===== config.mk =====
export PLATFORM = asap7
export DESIGN_NAME = mem_dump_reader_flat
export DESIGN_NICKNAME = d
export VERILOG_FILES = /design/src/rtl/mem_dump_reader_if.sv /design/src/rtl/mem_dump_reader.sv /design/src/flat_wrapper.sv
export SDC_FILE = /design/constraint.sdc
export NUM_CORES = 1
export LEC_CHECK = 0
export ABC_CLOCK_PERIOD_IN_PS = 340
export BUFFER_PORTS_ARGS = -buffer_cell BUFx2_ASAP7_75t_R
export CAP_MARGIN = 20
export CORE_MARGIN = 1.2
export CORE_UTILIZATION = 55
export CORNER = BC
export DETAILED_ROUTE_END_ITERATION = 6
export PLACE_DENSITY = 0.75
export SYNTH_ARGS = -nofsm -noshare
export SYNTH_HDL_FRONTEND = slang
export SYNTH_SLANG_ARGS = --single-unit

===== constraint.sdc =====
# times in ps, capacitances in fF
create_clock -name CLK -period 340 [get_ports CLK]
set_input_delay 34 -clock CLK [delete_from_list [all_inputs] [get_ports CLK]]
set_output_delay 34 -clock CLK [all_outputs]
set_load 2 [all_outputs]

===== src/rtl/mem_dump_reader_if.sv =====
// mem_dump_reader_if
//   Read port between the memory dump reader and the processor's data RAM.
//   Signals:
//     mem_rd_en  read strobe toward the RAM
//     mem_addr   word-aligned byte address toward the RAM (ADDR_W bits)
//     mem_data   32-bit read data, valid the cycle after mem_rd_en
//   Modports:
//     master  the dump reader (drives strobe/address, receives data)
//     slave   the RAM read port
interface mem_dump_reader_if #(
   parameter int ADDR_W = 7
);
   logic              mem_rd_en;
   logic [ADDR_W-1:0] mem_addr;
   logic [31:0]       mem_data;

   modport master (
      output mem_rd_en,
      output mem_addr,
      input  mem_data
   );

   modport slave (
      input  mem_rd_en,
      input  mem_addr,
      output mem_data
   );
endinterface


===== src/rtl/mem_dump_reader.sv =====
// mem_dump_reader
//   Read-only consumer of the processor's data RAM. On a 0->1 edge of
//   dump_req it walks the byte-address window [START_ADDR, END_ADDR] in
//   steps of 4, reads each 32-bit word and sends it LSB-byte-first as 8N1
//   frames on tx (start bit 0, 8 data bits LSB first, stop bit 1).
//
//   Ports:
//     CLK       system clock, rising edge
//     RST       asynchronous active-low reset
//     dump_req  level request; a dump starts on its registered 0->1 edge
//     mem       RAM read port (mem_dump_reader_if.master)
//     busy      high from accepted request through the done cycle
//     done      one-cycle pulse after the last stop bit
//     tx        UART serial output, idle high
//
//   Optional feature: define DUMP_HEADER_EN to send a two-byte header
//   (0xA5, START_ADDR[7:0]) before the first RAM read. With the macro
//   undefined no header logic exists.
module mem_dump_reader #(
   parameter int ADDR_W       = 7,
   parameter int START_ADDR   = 0,
   parameter int END_ADDR     = 124,
   parameter int CLKS_PER_BIT = 868
) (
   input  logic              CLK,
   input  logic              RST,
   input  logic              dump_req,
   mem_dump_reader_if.master mem,
   output logic              busy,
   output logic              done,
   output logic              tx
);

   localparam int CNT_W = (CLKS_PER_BIT > 2) ? $clog2(CLKS_PER_BIT) : 1;
   localparam logic [CNT_W-1:0]  CNT_LAST   = CNT_W'(CLKS_PER_BIT - 1);
   localparam logic [ADDR_W-1:0] FIRST_ADDR = ADDR_W'(START_ADDR);
   localparam logic [ADDR_W-1:0] LAST_ADDR  = ADDR_W'(END_ADDR);
`ifdef DUMP_HEADER_EN
   localparam logic [7:0] HDR_SYNC = 8'hA5;
   localparam logic [7:0] HDR_ADDR = 8'(START_ADDR);
`endif

   typedef enum logic [2:0] {
      S_IDLE,
`ifdef DUMP_HEADER_EN
      S_HDR,
`endif
      S_READ,
      S_CAPTURE,
      S_SEND,
      S_DONE
   } state_t;

   state_t            state_q, state_d;
   logic              req_q, req_d;
   logic [ADDR_W-1:0] addr_q, addr_d;
   logic [31:0]       word_q, word_d;
   logic [1:0]        byte_idx_q, byte_idx_d;
   logic [3:0]        bit_idx_q, bit_idx_d;
   logic [CNT_W-1:0]  cnt_q, cnt_d;
   logic              tx_q, tx_d;
   logic              busy_q, busy_d;
   logic              done_q, done_d;
   logic              rd_en_q, rd_en_d;

   logic              start;
   logic              in_frame;
   logic              bit_end;
   logic              frame_end;
   logic              next_in_frame;
   logic [7:0]        next_byte;
   logic [31:0]       word_sh;

   // Bit 0 is the start bit, 1..8 are data LSB first, 9 is the stop bit.
   function automatic logic frame_bit(input logic [7:0] data, input logic [3:0] idx);
      logic [7:0] sh;
      sh = data >> (idx - 4'd1);
      if (idx == 4'd0) begin
         return 1'b0;
      end else if (idx >= 4'd9) begin
         return 1'b1;
      end else begin
         return sh[0];
      end
   endfunction

   always_ff @(posedge CLK or negedge RST) begin
      if (!RST) begin
         state_q    <= S_IDLE;
         req_q      <= 1'b0;
         addr_q     <= FIRST_ADDR;
         word_q     <= '0;
         byte_idx_q <= '0;
         bit_idx_q  <= '0;
         cnt_q      <= '0;
         tx_q       <= 1'b1;
         busy_q     <= 1'b0;
         done_q     <= 1'b0;
         rd_en_q    <= 1'b0;
      end else begin
         state_q    <= state_d;
         req_q      <= req_d;
         addr_q     <= addr_d;
         word_q     <= word_d;
         byte_idx_q <= byte_idx_d;
         bit_idx_q  <= bit_idx_d;
         cnt_q      <= cnt_d;
         tx_q       <= tx_d;
         busy_q     <= busy_d;
         done_q     <= done_d;
         rd_en_q    <= rd_en_d;
      end
   end

   always_comb begin
      state_d    = state_q;
      req_d      = dump_req;
      addr_d     = addr_q;
      word_d     = word_q;
      byte_idx_d = byte_idx_q;
      bit_idx_d  = bit_idx_q;
      cnt_d      = cnt_q;

      // Only evaluated in IDLE, so edges seen while busy are dropped.
      start = dump_req && !req_q;

      in_frame = (state_q == S_SEND)
`ifdef DUMP_HEADER_EN
                 || (state_q == S_HDR)
`endif
                 ;
      bit_end   = (cnt_q == CNT_LAST);
      frame_end = in_frame && bit_end && (bit_idx_q == 4'd9);

      // Shared bit/byte timing for header and data frames.
      if (in_frame) begin
         if (bit_end) begin
            cnt_d = '0;
            if (bit_idx_q == 4'd9) begin
               bit_idx_d = '0;
            end else begin
               bit_idx_d = bit_idx_q + 4'd1;
            end
         end else begin
            cnt_d = cnt_q + CNT_W'(1);
         end
         if (frame_end) begin
            byte_idx_d = byte_idx_q + 2'd1;
         end
      end

      case (state_q)
         S_IDLE: begin
            if (start) begin
               addr_d     = FIRST_ADDR;
               byte_idx_d = '0;
               bit_idx_d  = '0;
               cnt_d      = '0;
`ifdef DUMP_HEADER_EN
               state_d    = S_HDR;
`else
               state_d    = S_READ;
`endif
            end
         end
`ifdef DUMP_HEADER_EN
         S_HDR: begin
            if (frame_end && (byte_idx_q == 2'd1)) begin
               state_d = S_READ;
            end
         end
`endif
         S_READ: begin
            state_d = S_CAPTURE;
         end
         S_CAPTURE: begin
            word_d     = mem.mem_data;
            byte_idx_d = '0;
            bit_idx_d  = '0;
            cnt_d      = '0;
            state_d    = S_SEND;
         end
         S_SEND: begin
            if (frame_end && (byte_idx_q == 2'd3)) begin
               // Equality stop means the address never needs to wrap.
               if (addr_q == LAST_ADDR) begin
                  state_d = S_DONE;
               end else begin
                  addr_d  = addr_q + ADDR_W'(4);
                  state_d = S_READ;
               end
            end
         end
         S_DONE: begin
            state_d = S_IDLE;
         end
         default: begin
            state_d = S_IDLE;
         end
      endcase

      // Outputs are registered from next-state values so they line up
      // with state_q cycle for cycle without combinational glitches.
      word_sh   = word_d >> {byte_idx_d, 3'b000};
      next_byte = word_sh[7:0];
      next_in_frame = (state_d == S_SEND);
`ifdef DUMP_HEADER_EN
      if (state_d == S_HDR) begin
         next_in_frame = 1'b1;
         next_byte     = (byte_idx_d == 2'd0) ? HDR_SYNC : HDR_ADDR;
      end
`endif
      tx_d    = next_in_frame ? frame_bit(next_byte, bit_idx_d) : 1'b1;
      busy_d  = (state_d != S_IDLE);
      done_d  = (state_d == S_DONE);
      rd_en_d = (state_d == S_READ);
   end

   assign mem.mem_rd_en = rd_en_q;
   assign mem.mem_addr  = addr_q;
   assign busy          = busy_q;
   assign done          = done_q;
   assign tx            = tx_q;

endmodule


===== src/flat_wrapper.sv =====
// flat-port wrapper written by rule: the top's interface ports become plain ports
module mem_dump_reader_flat 
#(
   parameter int ADDR_W       = 7,
   parameter int START_ADDR   = 0,
   parameter int END_ADDR     = 124,
   parameter int CLKS_PER_BIT = 868
)
  (CLK, RST, dump_req, busy, done, tx, mem_mem_rd_en, mem_mem_addr, mem_mem_data);
  mem_dump_reader_if #(.ADDR_W(ADDR_W)) mem_i ();
  input  logic CLK;
  input  logic RST;
  input  logic dump_req;
  output logic busy;
  output logic done;
  output logic tx;
  output wire logic [$bits(mem_i.mem_rd_en)-1:0] mem_mem_rd_en;
  output wire logic [$bits(mem_i.mem_addr)-1:0] mem_mem_addr;
  input wire logic [$bits(mem_i.mem_data)-1:0] mem_mem_data;
  assign mem_mem_rd_en = mem_i.mem_rd_en;
  assign mem_mem_addr = mem_i.mem_addr;
  assign mem_i.mem_data = mem_mem_data;
  mem_dump_reader #(.ADDR_W(ADDR_W), .START_ADDR(START_ADDR), .END_ADDR(END_ADDR), .CLKS_PER_BIT(CLKS_PER_BIT)) u_core (.CLK(CLK), .RST(RST), .dump_req(dump_req), .mem(mem_i), .busy(busy), .done(done), .tx(tx));
endmodule

==> results.json, run 1 <==
{
  "drtPass1Iterations": 4,
  "run_status": "complete, no violations",
  "synthDistinctLibCells": 37,
  "timing.final.setup_violations": 0,
  "finClkSkew_ps": 4.073,
  "fp.dieArea_um2": 139.1,
  "avgSynthCellArea_um2": 0.1428,
  "grt_setup_unrepaired": "no",
  "grt_start_max_net_pins": 58,
  "routed_wirelength_um": 880,
  "timing_worst_slew_pin_value_ps": 125.5,
  "power.net_switching_uw": 125.2,
  "dp.cells": 498,
  "cp_max_fo": 21,
  "gpl.final_weighted_congestion": 0.5827,
  "grt_use_total_pct": 7.879,
  "final-hold-violation-count": 0,
  "cts.sinks": 60,
  "ctsHoldBuffers": 3,
  "post_synth_main_area_contributors": "DFFASRHQNx1_ASAP7_75t_R, NAND2x1_ASAP7_75t_R, OA21x2_ASAP7_75t_R",
  "grt_util_m3_pct": 15.38,
  "synth.ff_latch_count": 60,
  "aggregate_global_routing_overflow": 0,
  "synth.top_cell.area_share_pct": 46.83,
  "yosysTopAreaCell": "DFFASRHQNx1_ASAP7_75t_R",
  "portBuffers": 43,
  "synthCells": 340,
  "floorplan.core_area_um2": 85.76,
  "m3_wirelength_um": 432,
  "synth-warning-count": 1,
  "post-cts-setup-buffers": 0,
  "period_share_pct": 93.93,
  "report.power.total_uw": 462.9,
  "netSwitchingFraction_pct": 27.06,
  "holdCritPathClass": "input pin to flop",
  "wire_length_of_the_first_global_routing_pass_um": 1413,
  "die_height_um": 11.80,
  "slew_violations": 0,
  "cp.required_ps": 372,
  "placedInstanceArea_um2": 55.30,
  "leakage_power_uw": 0.02976,
  "gr-max-usage-layer": "M2",
  "drive_above_1_share_pct": 34.41,
  "pwr-share-clk_pct": 45.7,
  "post_cts_resized": 0,
  "detailedRoute.firstIterationViolations": 93,
  "numCtsBuffers": 9,
  "row_count": 34,
  "clock_latency_reported_for_the_late_side_of_the_worst_skew_pair_ps": 45,
  "cts_buffer_depth": 2,
  "synth_area_um2": 48.57,
  "post-route-cell-area_um2": 58.44,
  "yosysSeqAreaShare_pct": 46.83,
  "wl_m2_um": 301,
  "critPathCapture": "u_core.tx",
  "finalCoreUtilization_pct": 68.14,
  "p_per_area_nw_per_um2": 7921,
  "p_comb_share_pct": 10.5,
  "setup.worst_path.start": "u_core.state_q[0]",
  "critical_path_arrival_ps": 352,
  "fmaxAchievable_mhz": 3131,
  "maxCapViolations": 0,
  "cts-htree-levels": 3,
  "clock_root_buffer": "BUFx2_ASAP7_75t_R",
  "first_global_vias": 3156,
  "internal_power_uw": 337.6,
  "detail-route-antenna-nets": 0,
  "die_w_um": 11.80,
  "vias_per_cell": 6.493,
  "boundaryPins": 46,
  "drt-wirelength-per-cell_um": 1.651,
  "endpoint_kind": "flop",
  "worst_setup_hold_path_clk_slew_ps": 22,
  "fin_nets": 495,
  "total_via_count_in_the_routed_design": 3461,
  "cts_tree": "built",
  "route.m4.wl_um": 112,
  "grt_util_m4_pct": 2.488,
  "timing.reg2reg.setup_slack_ps": 21,
  "antenna_cells_inserted": 0,
  "route.detailed.drc": 0,
  "regToRegStartpoint": "u_core.state_q[0]",
  "worst-setup-path-type": "flop to flop",
  "proportion_of_synthesized_flip_flops_having_asynchronous_set_or_reset_pct": 100.0,
  "syn2layout_area_growth_pct": 20.32,
  "regToRegEndpoint": "u_core.tx",
  "worstSetupStartpointType": "flop",
  "dp_hpwl_um": 654.7,
  "post_synth_top_cells": "DFFASRHQNx1_ASAP7_75t_R, NAND2x1_ASAP7_75t_R, INVx1_ASAP7_75t_R, OA21x2_ASAP7_75t_R, AO21x1_ASAP7_75t_R",
  "top_count_cell_post_synth": "DFFASRHQNx1_ASAP7_75t_R",
  "dominantRegCellSynth": "DFFASRHQNx1_ASAP7_75t_R",
  "fin_setup_tns_ps": 0,
  "global_route.usage.m2_pct": 17.79,
  "period_minus_slack_ps": 319.4,
  "max-vdd-ir-drop_uv": 2204,
  "finalNonFillerCells": 533,
  "reg2reg_depth": 10,
  "worst_slew_margin_rel_pct": 60.78,
  "initial_core_utilization_pct": 56.63,
  "seq_power_share_pct": 43.8
}
==> flip-flops by register name, summed over array words and instances (netlist names), 2 cells and up <==
signal,count
u_core.state_q,2
u_core.word_q,32
u_core.byte_idx_q,2
u_core.cnt_q,10
u_core.bit_idx_q,4
u_core.mem.mem_addr,5
==> through the flow <==
step / hold WS, ps / worst slack, ps
6_report: 2.618 / 20.65
5_1_grt: 0.07370 / 12.31
4_1_cts: 0.2220 / 23.31
3_5_place_dp: 36.92 / 28.04
3_3_place_gp: 36.62 / 31.49
2_1_floorplan: 8.208 / 33.27
==> critical path: stages, from the launching register on <==
cell	delay, ps
DFFASRHQNx1_ASAP7_75t_R	57
OR2x2_ASAP7_75t_R	24
OR5x1_ASAP7_75t_R	42
OR4x1_ASAP7_75t_R	30
AO211x2_ASAP7_75t_R	29
INVx4_ASAP7_75t_R	22
NAND2x1_ASAP7_75t_R	8
OA211x2_ASAP7_75t_R	25
OR4x1_ASAP7_75t_R	29
NAND3x1_ASAP7_75t_R	15
AO211x2_ASAP7_75t_R	23
==> kinds of logic (layout without fill, tap and decap cells) <==
family | Yosys count | after routing | synth area share [%]
AND/OR/NAND/NOR | 134 | 134 | 25.58
AO/OA/AOI/OAI | 87 | 87 | 20.02
flip-flops | 60 | 60 | 46.83
buffers and inverters | 54 | 119 | 6.394
XOR/XNOR | 3 | 3 | 0.9907
other | 2 | 62 | 0.1801
==> routing by layer <==
metal / up-vias / part of all wire (%)
M1: 1340 / -
M2: 1880 / 34
M3: 202 / 49
M4: 39 / 13
M5: 0 / 3.9
M6: 0 / 0
M7: - / 0
==> cells in the final DEF (no fill, tap or decap), types with 2 or more instances in the layout <==
| cell | instances |
|---|---|
| INVx3_ASAP7_75t_R | 2 |
| OR3x1_ASAP7_75t_R | 16 |
| BUFx3_ASAP7_75t_R | 3 |
| OAI21x1_ASAP7_75t_R | 4 |
| DFFASRHQNx1_ASAP7_75t_R | 60 |
| OR5x1_ASAP7_75t_R | 5 |
| INVx1_ASAP7_75t_R | 34 |
| AO22x1_ASAP7_75t_R | 2 |
| NAND2x1_ASAP7_75t_R | 53 |
| AND2x2_ASAP7_75t_R | 10 |
| BUFx2_ASAP7_75t_R | 72 |
| AND4x1_ASAP7_75t_R | 2 |
| AOI211x1_ASAP7_75t_R | 2 |
| AO21x1_ASAP7_75t_R | 21 |
| OA21x2_ASAP7_75t_R | 34 |
| AND3x1_ASAP7_75t_R | 16 |
| XNOR2x2_ASAP7_75t_R | 2 |
| AO32x1_ASAP7_75t_R | 3 |
| AND5x1_ASAP7_75t_R | 2 |
| INVx2_ASAP7_75t_R | 2 |
| OA211x2_ASAP7_75t_R | 9 |
| TIELOx1_ASAP7_75t_R | 2 |
| AOI21x1_ASAP7_75t_R | 6 |
| TIEHIx1_ASAP7_75t_R | 60 |
| OR2x2_ASAP7_75t_R | 11 |
| NOR2x1_ASAP7_75t_R | 7 |
| OR4x1_ASAP7_75t_R | 9 |
| BUFx12_ASAP7_75t_R | 3 |
| AO211x2_ASAP7_75t_R | 2 |
==> how the worst min path moves through the flow <==
stage	start	endpoint	slack (ps)	cells after the start
after floorplan	RST	u_core.tx	8	0
after global placement	dump_req	u_core.req_q	37	1
after detailed placement	dump_req	u_core.req_q	37	1
after CTS	mem_mem_data[2]	u_core.word_q[2]	0.2	2
after global routing	mem_mem_data[6]	u_core.word_q[6]	0.07	2
final	mem_mem_data[1]	u_core.word_q[1]	3	2
==> power groups by stage <==
stage	logic [uW]	clock network, uW	registers [uW]
2_1_floorplan	27.7	0	208
3_3_place_gp	43.4	0	208
3_5_place_dp	43.5	0	209
4_1_cts	44.5	213	203
5_1_grt	51.4	221	203
6_report	48.5	212	203
==> area by class of cell <==
class / count / area, um^2
clock buffers: 14 / 1.604
tie cells: 62 / 2.712
inverters: 37 / 1.691
flip-flops and latches: 60 / 22.74
clock inverters: 2 / 0.1458
multi-input cells: 224 / 22.63
fillers: 477 / 27.32
well taps: 68 / 1.983
repair buffers: 66 / 4.928
No activity file was read; power rests on OpenSTA's default activity.
==> run 2: changes to the inputs <==
--- a/config.mk
+++ b/config.mk
@@ -5,14 +5,16 @@
 export SDC_FILE = /design/constraint.sdc
 export NUM_CORES = 1
 export LEC_CHECK = 0
-export ABC_CLOCK_PERIOD_IN_PS = 340
+export ABC_AREA = 1
+export ABC_CLOCK_PERIOD_IN_PS = 315
 export BUFFER_PORTS_ARGS = -buffer_cell BUFx2_ASAP7_75t_R
 export CAP_MARGIN = 20
 export CORE_MARGIN = 1.2
 export CORE_UTILIZATION = 55
 export CORNER = BC
+export CTS_CLUSTER_DIAMETER = 30
 export DETAILED_ROUTE_END_ITERATION = 6
-export PLACE_DENSITY = 0.75
+export PLACE_DENSITY = 0.74
 export SYNTH_ARGS = -nofsm -noshare
 export SYNTH_HDL_FRONTEND = slang
 export SYNTH_SLANG_ARGS = --single-unit
==> constraint.sdc (replaced) <==
# times in ps, capacitances in fF
create_clock -name CLK -period 315 [get_ports CLK]
set_input_delay 31.5 -clock CLK [delete_from_list [all_inputs] [get_ports CLK]]
set_output_delay 31.5 -clock CLK [all_outputs]
set_load 2 [all_outputs]
==> run 2 against run 1 <==
Net effect: count of clock-buffer cells in the layout decreased by 1; register-to-register slack got worse by 4 ps; sequential cell count unchanged; combinational power increased by 24%; critical path depth increased by 3; clock power increased by 4%; worst setup slack got worse by 4.4 ps; via count increased by 6.7%; critical path type unchanged; largest power group unchanged; highest routed layer unchanged.
==> results.json, run 2 <==
{
  "cells_traversed_along_the_worst_timing_path": "INVx6 -> NOR3x2 -> NAND2x2 -> NOR2x2 -> NAND2x2 -> NAND2x2 -> NAND2x2 -> OAI21x1 -> AOI21x1 -> NOR2x1 -> AOI21x1 -> NAND2x1 -> NAND3x1",
  "seq_power_share_pct": 43.7,
  "cts_tree": "built",
  "timing_worst_slew_pin_value_ps": 139.8,
  "finalCoreUtilization_pct": 68.39,
  "boundaryPins": 46,
  "drtPass1Iterations": 3,
  "synth.ff_latch_count": 60,
  "largest_reg_flops": 32,
  "critical_path.top_delay_family": "simple AND/OR/NAND/NOR gates",
  "internal_power_uw": 355.2,
  "total_via_count_in_the_routed_design": 3693,
  "power.net_switching_uw": 141.6,
  "leakage_power_uw": 0.03467,
  "drt-wirelength-per-cell_um": 1.557,
  "detailedRoute.firstIterationViolations": 63,
  "gpl.final_weighted_congestion": 0.5925,
  "die_w_um": 12.44,
  "final-hold-violation-count": 0,
  "dominantRegCellSynth": "DFFASRHQNx1_ASAP7_75t_R",
  "cts-htree-levels": 3,
  "avgSynthCellArea_um2": 0.1368,
  "synthDistinctLibCells": 35,
  "top_count_cell_post_synth": "NAND2x1_ASAP7_75t_R",
  "cts.sinks": 60,
  "wire_length_of_the_first_global_routing_pass_um": 1619,
  "post_synth_main_area_contributors": "DFFASRHQNx1_ASAP7_75t_R, NAND2x1_ASAP7_75t_R, OA21x2_ASAP7_75t_R",
  "period_minus_slack_ps": 298.8,
  "floorplan.core_area_um2": 97.10,
  "initial_core_utilization_pct": 57.07,
  "slew_violations": 0,
  "portBuffers": 43,
  "syn2layout_area_growth_pct": 19.84,
  "route.detailed.drc": 0,
  "maxCapViolations": 0,
  "synth-warning-count": 1,
  "post_synth_top_cells": "NAND2x1_ASAP7_75t_R, DFFASRHQNx1_ASAP7_75t_R, INVx1_ASAP7_75t_R",
  "synth.top_cell.area_share_pct": 41.04,
  "run_status": "complete, no violations",
  "antenna_cells_inserted": 0,
  "fmaxAchievable_mhz": 3347,
  "grt_setup_unrepaired": "no",
  "routed_wirelength_um": 959,
  "yosysTopAreaCell": "DFFASRHQNx1_ASAP7_75t_R",
  "reg_with_most_ffs": "u_core.word_q",
  "worst-setup-path-type": "flop to flop",
  "holdCritPathClass": "input pin to flop",
  "vias_per_cell": 5.995,
  "final_cell_mix": "BUFx2_ASAP7_75t_R, NAND2x1_ASAP7_75t_R, DFFASRHQNx1_ASAP7_75t_R, TIEHIx1_ASAP7_75t_R, INVx1_ASAP7_75t_R",
  "numCtsBuffers": 9,
  "commonest_non_fill_non_tap_cell_in_the_layout": "BUFx2_ASAP7_75t_R",
  "fin_nets": 575,
  "timing.critical_path.mode_cell": "NAND2x2_ASAP7_75t_R",
  "dp_hpwl_um": 730.7,
  "aggregate_global_routing_overflow": 0,
  "worst_slew_margin_rel_pct": 56.32,
  "max-vdd-ir-drop_uv": 2862,
  "die_height_um": 12.44,
  "netSwitchingFraction_pct": 28.51,
  "grt_use_total_pct": 8.099,
  "row_count": 36,
  "grt_start_max_net_pins": 44,
  "cp_max_fo": 7,
  "p_per_area_nw_per_um2": 7481,
  "period_share_pct": 94.86,
  "first_global_vias": 3544,
  "endpoint_kind": "flop",
  "fp.dieArea_um2": 154.7,
  "p_comb_share_pct": 12.1,
  "reg2reg_depth": 13,
  "worstSetupStartpointType": "flop",
  "proportion_of_synthesized_flip_flops_having_asynchronous_set_or_reset_pct": 100.0,
  "fin_setup_tns_ps": 0,
  "drive_above_1_share_pct": 30.88,
  "fillerInstances": 549,
  "yosysSeqAreaShare_pct": 41.04,
  "synth_area_um2": 55.42,
  "detail-route-antenna-nets": 0,
  "pwr-share-clk_pct": 44.3,
  "cts_buffer_depth": 2,
  "critical_path_arrival_ps": 330,
  "cp_slowest_cell": "DFFASRHQNx1_ASAP7_75t_R",
  "clock_root_buffer": "BUFx2_ASAP7_75t_R",
  "clock_latency_reported_for_the_late_side_of_the_worst_skew_pair_ps": 45,
  "timing.final.setup_violations": 0,
  "finClkSkew_ps": 3.771,
  "cp.required_ps": 346,
  "synthCells": 405,
  "count_of_cell_instances_traversed_by_the_critical_path": 13,
  "critical_path.n_buffers_inverters": 1,
  "cp_slowest_stage_delay_ps": 68,
  "post_cts_resized": 0,
  "min_delay_path_depth": 3,
  "worst_setup_hold_path_clk_slew_ps": 24
}
[run 2: cell types whose count changed after synthesis, sizes merged, moves of 8 or more]
cell / change
NAND3: +14
INV: +24
OAI21: +19
OR4: -8
NAND2: +25
NOR2: +27
OR3: -15
AOI21: +18
OR2: -11
[run 2: final timing paths]
| path | startpoint | endpoint | slack [ps] |
|---|---|---|---|
| worst max register to register | u_core.done | u_core.tx | 16 |
| worst min register to register | u_core.mem.mem_addr[4] | u_core.mem.mem_addr[4] | 45 |
| min in group asynchronous | RST | u_core.mem.mem_addr[5] | 9 |
| worst max-delay path | u_core.done | u_core.tx | 16 |
| max in group asynchronous | RST | u_core.word_q[0] | 236 |
| worst min-delay path | dump_req | u_core.req_q | 8 |
[run 2: logic make-up after synthesis]
group | Yosys count | synth area share [%]
AOI/OAI and AO/OA | 107 | 20.73
and+or+nand+nor | 154 | 28.41
xor gates and xnor gates | 7 | 2.052
other | 2 | 0.1579
DFF | 60 | 41.04
buffers and inverters | 75 | 7.603
[run 2: worst reg2reg max path, delay by kind of cell (launching register included)]
family	cells	stage delay (ps)
and+or+nand+nor	9	164
DFF	1	68
buffers and inverters	1	15
AOI/OAI and AO/OA	3	39
[run 2: power groups by stage]
stage | sequential (uW) | combinational (uW) | clock [uW]
finish | 217 | 59.9 | 220
CTS | 217 | 58.2 | 223
floorplan | 223 | 35.1 | 0
global placement | 223 | 52.2 | 0
global route | 217 | 63.6 | 232
detailed placement | 223 | 52.5 | 0
[run 2: per-layer routing]
metal,vias to the layer above,track usage [%],routed length [um]
M4,31,2.542,75
M7,-,0,0
M5,0,2.405,31
M6,0,0,0
M3,153,15.68,459
M1,1490,-,-
M2,2019,19.16,393
[run 2: through the flow]
step                      setup slack [ps]  cell area (um^2)  std cells  total power, uW  hold slack [ps]
after CTS                            17.16             65.97        610            498.7           0.8191
final                                16.20             66.41        616            496.8            8.424
after detailed placement             21.29             62.87        575            275.9            34.17
after floorplan                      38.77             58.04        465            258.2            5.708
after global routing                 2.782             66.41        616            512.9            4.851
after global placement               26.95             62.87        575            275.5            34.33
[run 2: area by class of cell]
type,instances,area (um^2),share of cell area (%)
inverter,61,2.960,4.457
timing repair buffer,78,5.876,8.847
clock inverter,2,0.1750,0.2634
clock buffer,13,1.473,2.217
tie,62,2.712,4.083
sequential,60,22.74,34.25
multi-input combinational,268,28.37,42.72
tap,72,2.100,3.161
[run 2: timing repair]
item | CTS | global route
setup buffers | 0 | 0
hold buffers | 20 | 6
hold endpoints to repair | 19 | 6
==> run 3: changes to the inputs <==
--- a/config.mk
+++ b/config.mk
@@ -6,7 +6,7 @@
 export NUM_CORES = 1
 export LEC_CHECK = 0
 export ABC_AREA = 1
-export ABC_CLOCK_PERIOD_IN_PS = 315
+export ABC_CLOCK_PERIOD_IN_PS = 333
 export BUFFER_PORTS_ARGS = -buffer_cell BUFx2_ASAP7_75t_R
 export CAP_MARGIN = 20
 export CORE_MARGIN = 1.2
==> constraint.sdc (replaced) <==
# times in ps, capacitances in fF
create_clock -name CLK -period 333 [get_ports CLK]
set_input_delay 33.3 -clock CLK [delete_from_list [all_inputs] [get_ports CLK]]
set_output_delay 33.3 -clock CLK [all_outputs]
set_load 2 [all_outputs]
==> run 3 against run 2 <==
Net effect: die area unchanged; worst setup slack improved by 18 ps; sequential power down 6%; first-iteration DRC count fell by 1.6%; largest cell class unchanged; highest routed layer unchanged.
==> results.json, run 3 (synthesized netlist as in run 2, its figures left out) <==
{
  "power.net_switching_uw": 141.0,
  "cp_max_fo": 7,
  "worst_setup_hold_path_clk_slew_ps": 23,
  "drtPass1Iterations": 4,
  "netSwitchingFraction_pct": 30.75,
  "maxCapViolations": 0,
  "reg_with_most_ffs": "u_core.word_q",
  "clock_root_buffer": "BUFx2_ASAP7_75t_R",
  "period_minus_slack_ps": 299.1,
  "run_status": "complete, no violations",
  "wire_length_of_the_first_global_routing_pass_um": 1586,
  "clock_latency_reported_for_the_late_side_of_the_worst_skew_pair_ps": 46,
  "grt_use_total_pct": 7.956,
  "internal_power_uw": 317.5,
  "dp_hpwl_um": 725.1,
  "slew_violations": 0,
  "cts-htree-levels": 3,
  "setup_ws_ps": 33.85,
  "fin_setup_tns_ps": 0,
  "detailedRoute.firstIterationViolations": 62,
  "fin_nets": 572,
  "worst-setup-path-type": "flop to flop",
  "antenna_cells_inserted": 0,
  "reg2reg_depth": 13,
  "hold_path_end": "u_core.word_q[28]",
  "gpl.final_weighted_congestion": 0.5453,
  "post_cts_resized": 0,
  "detail-route-antenna-nets": 0,
  "post-cts-setup-buffers": 0,
  "critical_path.top_delay_family": "simple AND/OR/NAND/NOR gates",
  "cts_tree": "built",
  "p_comb_share_pct": 12.2,
  "portBuffers": 43,
  "cp.required_ps": 365,
  "post-route-cell-area_um2": 66.09,
  "critical_path_arrival_ps": 332,
  "regToRegStartpoint": "u_core.done",
  "max-vdd-ir-drop_uv": 2929,
  "holdCritPathClass": "input pin to flop",
  "worst_slew_margin_rel_pct": 57.74,
  "boundaryPins": 46,
  "vias_per_cell": 6.121,
  "worstSetupStartpointType": "flop",
  "cp_slowest_cell": "DFFASRHQNx1_ASAP7_75t_R",
  "route.detailed.drc": 0,
  "aggregate_global_routing_overflow": 0,
  "routed_wirelength_um": 947,
  "first_global_vias": 3528,
  "commonest_non_fill_non_tap_cell_in_the_layout": "BUFx2_ASAP7_75t_R",
  "timing.critical_path.mode_cell": "NAND2x2_ASAP7_75t_R",
  "initial_core_utilization_pct": 57.07,
  "cp_slowest_stage_delay_ps": 68,
  "grt_setup_unrepaired": "no",
  "pwr-share-clk_pct": 43.0,
  "critical_path.n_buffers_inverters": 1,
  "dp.cells": 574,
  "min_delay_path_depth": 2,
  "timing_worst_slew_pin_value_ps": 135.2,
  "timing.final.setup_violations": 0,
  "timing.reg2reg.setup_slack_ps": 34,
  "setup_slack_at_placement_ps": 40.03,
  "floorplan.core_area_um2": 97.10,
  "p_per_area_nw_per_um2": 6938,
  "final-hold-violation-count": 0,
  "die_w_um": 12.44,
  "cells_traversed_along_the_worst_timing_path": "INVx6 -> NOR3x2 -> NAND2x2 -> NOR2x2 -> NAND2x2 -> NAND2x2 -> NAND2x2 -> OAI21x1 -> AOI21x1 -> NOR2x1 -> AOI21x1 -> NAND2x1 -> NAND3x1",
  "endpoint_kind": "flop",
  "cts.sinks": 60,
  "cts_buffer_depth": 2,
  "grt_start_max_net_pins": 43,
  "final_cell_mix": "BUFx2_ASAP7_75t_R, NAND2x1_ASAP7_75t_R, DFFASRHQNx1_ASAP7_75t_R, TIEHIx1_ASAP7_75t_R, INVx1_ASAP7_75t_R",
  "leakage_power_uw": 0.03441,
  "seq_power_share_pct": 44.8,
  "finClkSkew_ps": 4.298,
  "row_count": 36,
  "drive_above_1_share_pct": 30.63,
  "regToRegEndpoint": "u_core.tx",
  "fmaxAchievable_mhz": 3343,
  "finalNonFillerCells": 614,
  "period_share_pct": 89.83,
  "drt-wirelength-per-cell_um": 1.542,
  "numCtsBuffers": 9,
  "largest_reg_flops": 32,
  "placedInstanceArea_um2": 62.78,
  "total_via_count_in_the_routed_design": 3758,
  "syn2layout_area_growth_pct": 19.26,
  "worstHoldStart": "mem_mem_data[28]",
  "fp.dieArea_um2": 154.7,
  "die_height_um": 12.44
}
==> run 3: layout make-up <==
type                            count  area [um^2]
Fill cell                         528        31.01
Multi-Input combinational cell    268        28.37
Sequential cell                    60        22.74
Timing Repair Buffer               75        5.642
Inverter                           61        2.960
Tie cell                           62        2.712
Tap cell                           72        2.100
Clock buffer                       12        1.196
Clock inverter                      4       0.3645
==> run 3: repair_timing <==
item / 4_1_cts / 5_1_grt
hold buffers: 16 / 8
setup endpoints to repair: 0 / 0
endpoints found under the hold margin: 15 / 8
==> run 3: worst max path at each step <==
stage / endpoint / cells after the start / start
floorplan: u_core.tx / 13 / u_core.done
global placement: u_core.tx / 13 / u_core.done
detailed placement: u_core.tx / 13 / u_core.done
CTS: u_core.tx / 13 / u_core.done
global route: u_core.tx / 13 / u_core.done
finish: u_core.tx / 13 / u_core.done
==> run 3: stage by stage <==
| stage | power [uW] | utilization [%] | hold WS [ps] |
|---|---|---|---|
| 5_1_grt | 473.4 | 68.06 | 0.1435 |
| 4_1_cts | 459.3 | 67.46 | 0.03377 |
| 2_1_floorplan | 244.2 | - | 7.508 |
| 3_3_place_gp | 260.6 | 64.65 | 36.04 |
| 6_report | 458.5 | 68.06 | 2.977 |
| 3_5_place_dp | 260.9 | 64.65 | 36.08 |
==> run 3: worst register-to-register path, delay by kind of cell (launching register included) <==
kind,cells,stage delay (ps)
buf+inv,1,15
compound gates,3,38
simple gates,9,166
flops,1,68
==> run 3: power by group through the flow <==
stage	clock (uW)	sequential, uW	combinational, uW
2_1_floorplan	0	211	33.2
3_3_place_gp	0	211	49.3
3_5_place_dp	0	211	49.6
4_1_cts	200	205	53.9
5_1_grt	208	206	59.5
6_report	197	205	56.0
==> run 3: metal layers <==
metal | vias up | GRT usage, % | wire length [um]
M5 | 0 | 2.513 | 30
M6 | 0 | 0 | 0
M7 | - | 0 | 0
M3 | 166 | 14.64 | 437
M2 | 2075 | 19.74 | 397
M4 | 31 | 2.358 | 81
M1 | 1486 | - | -
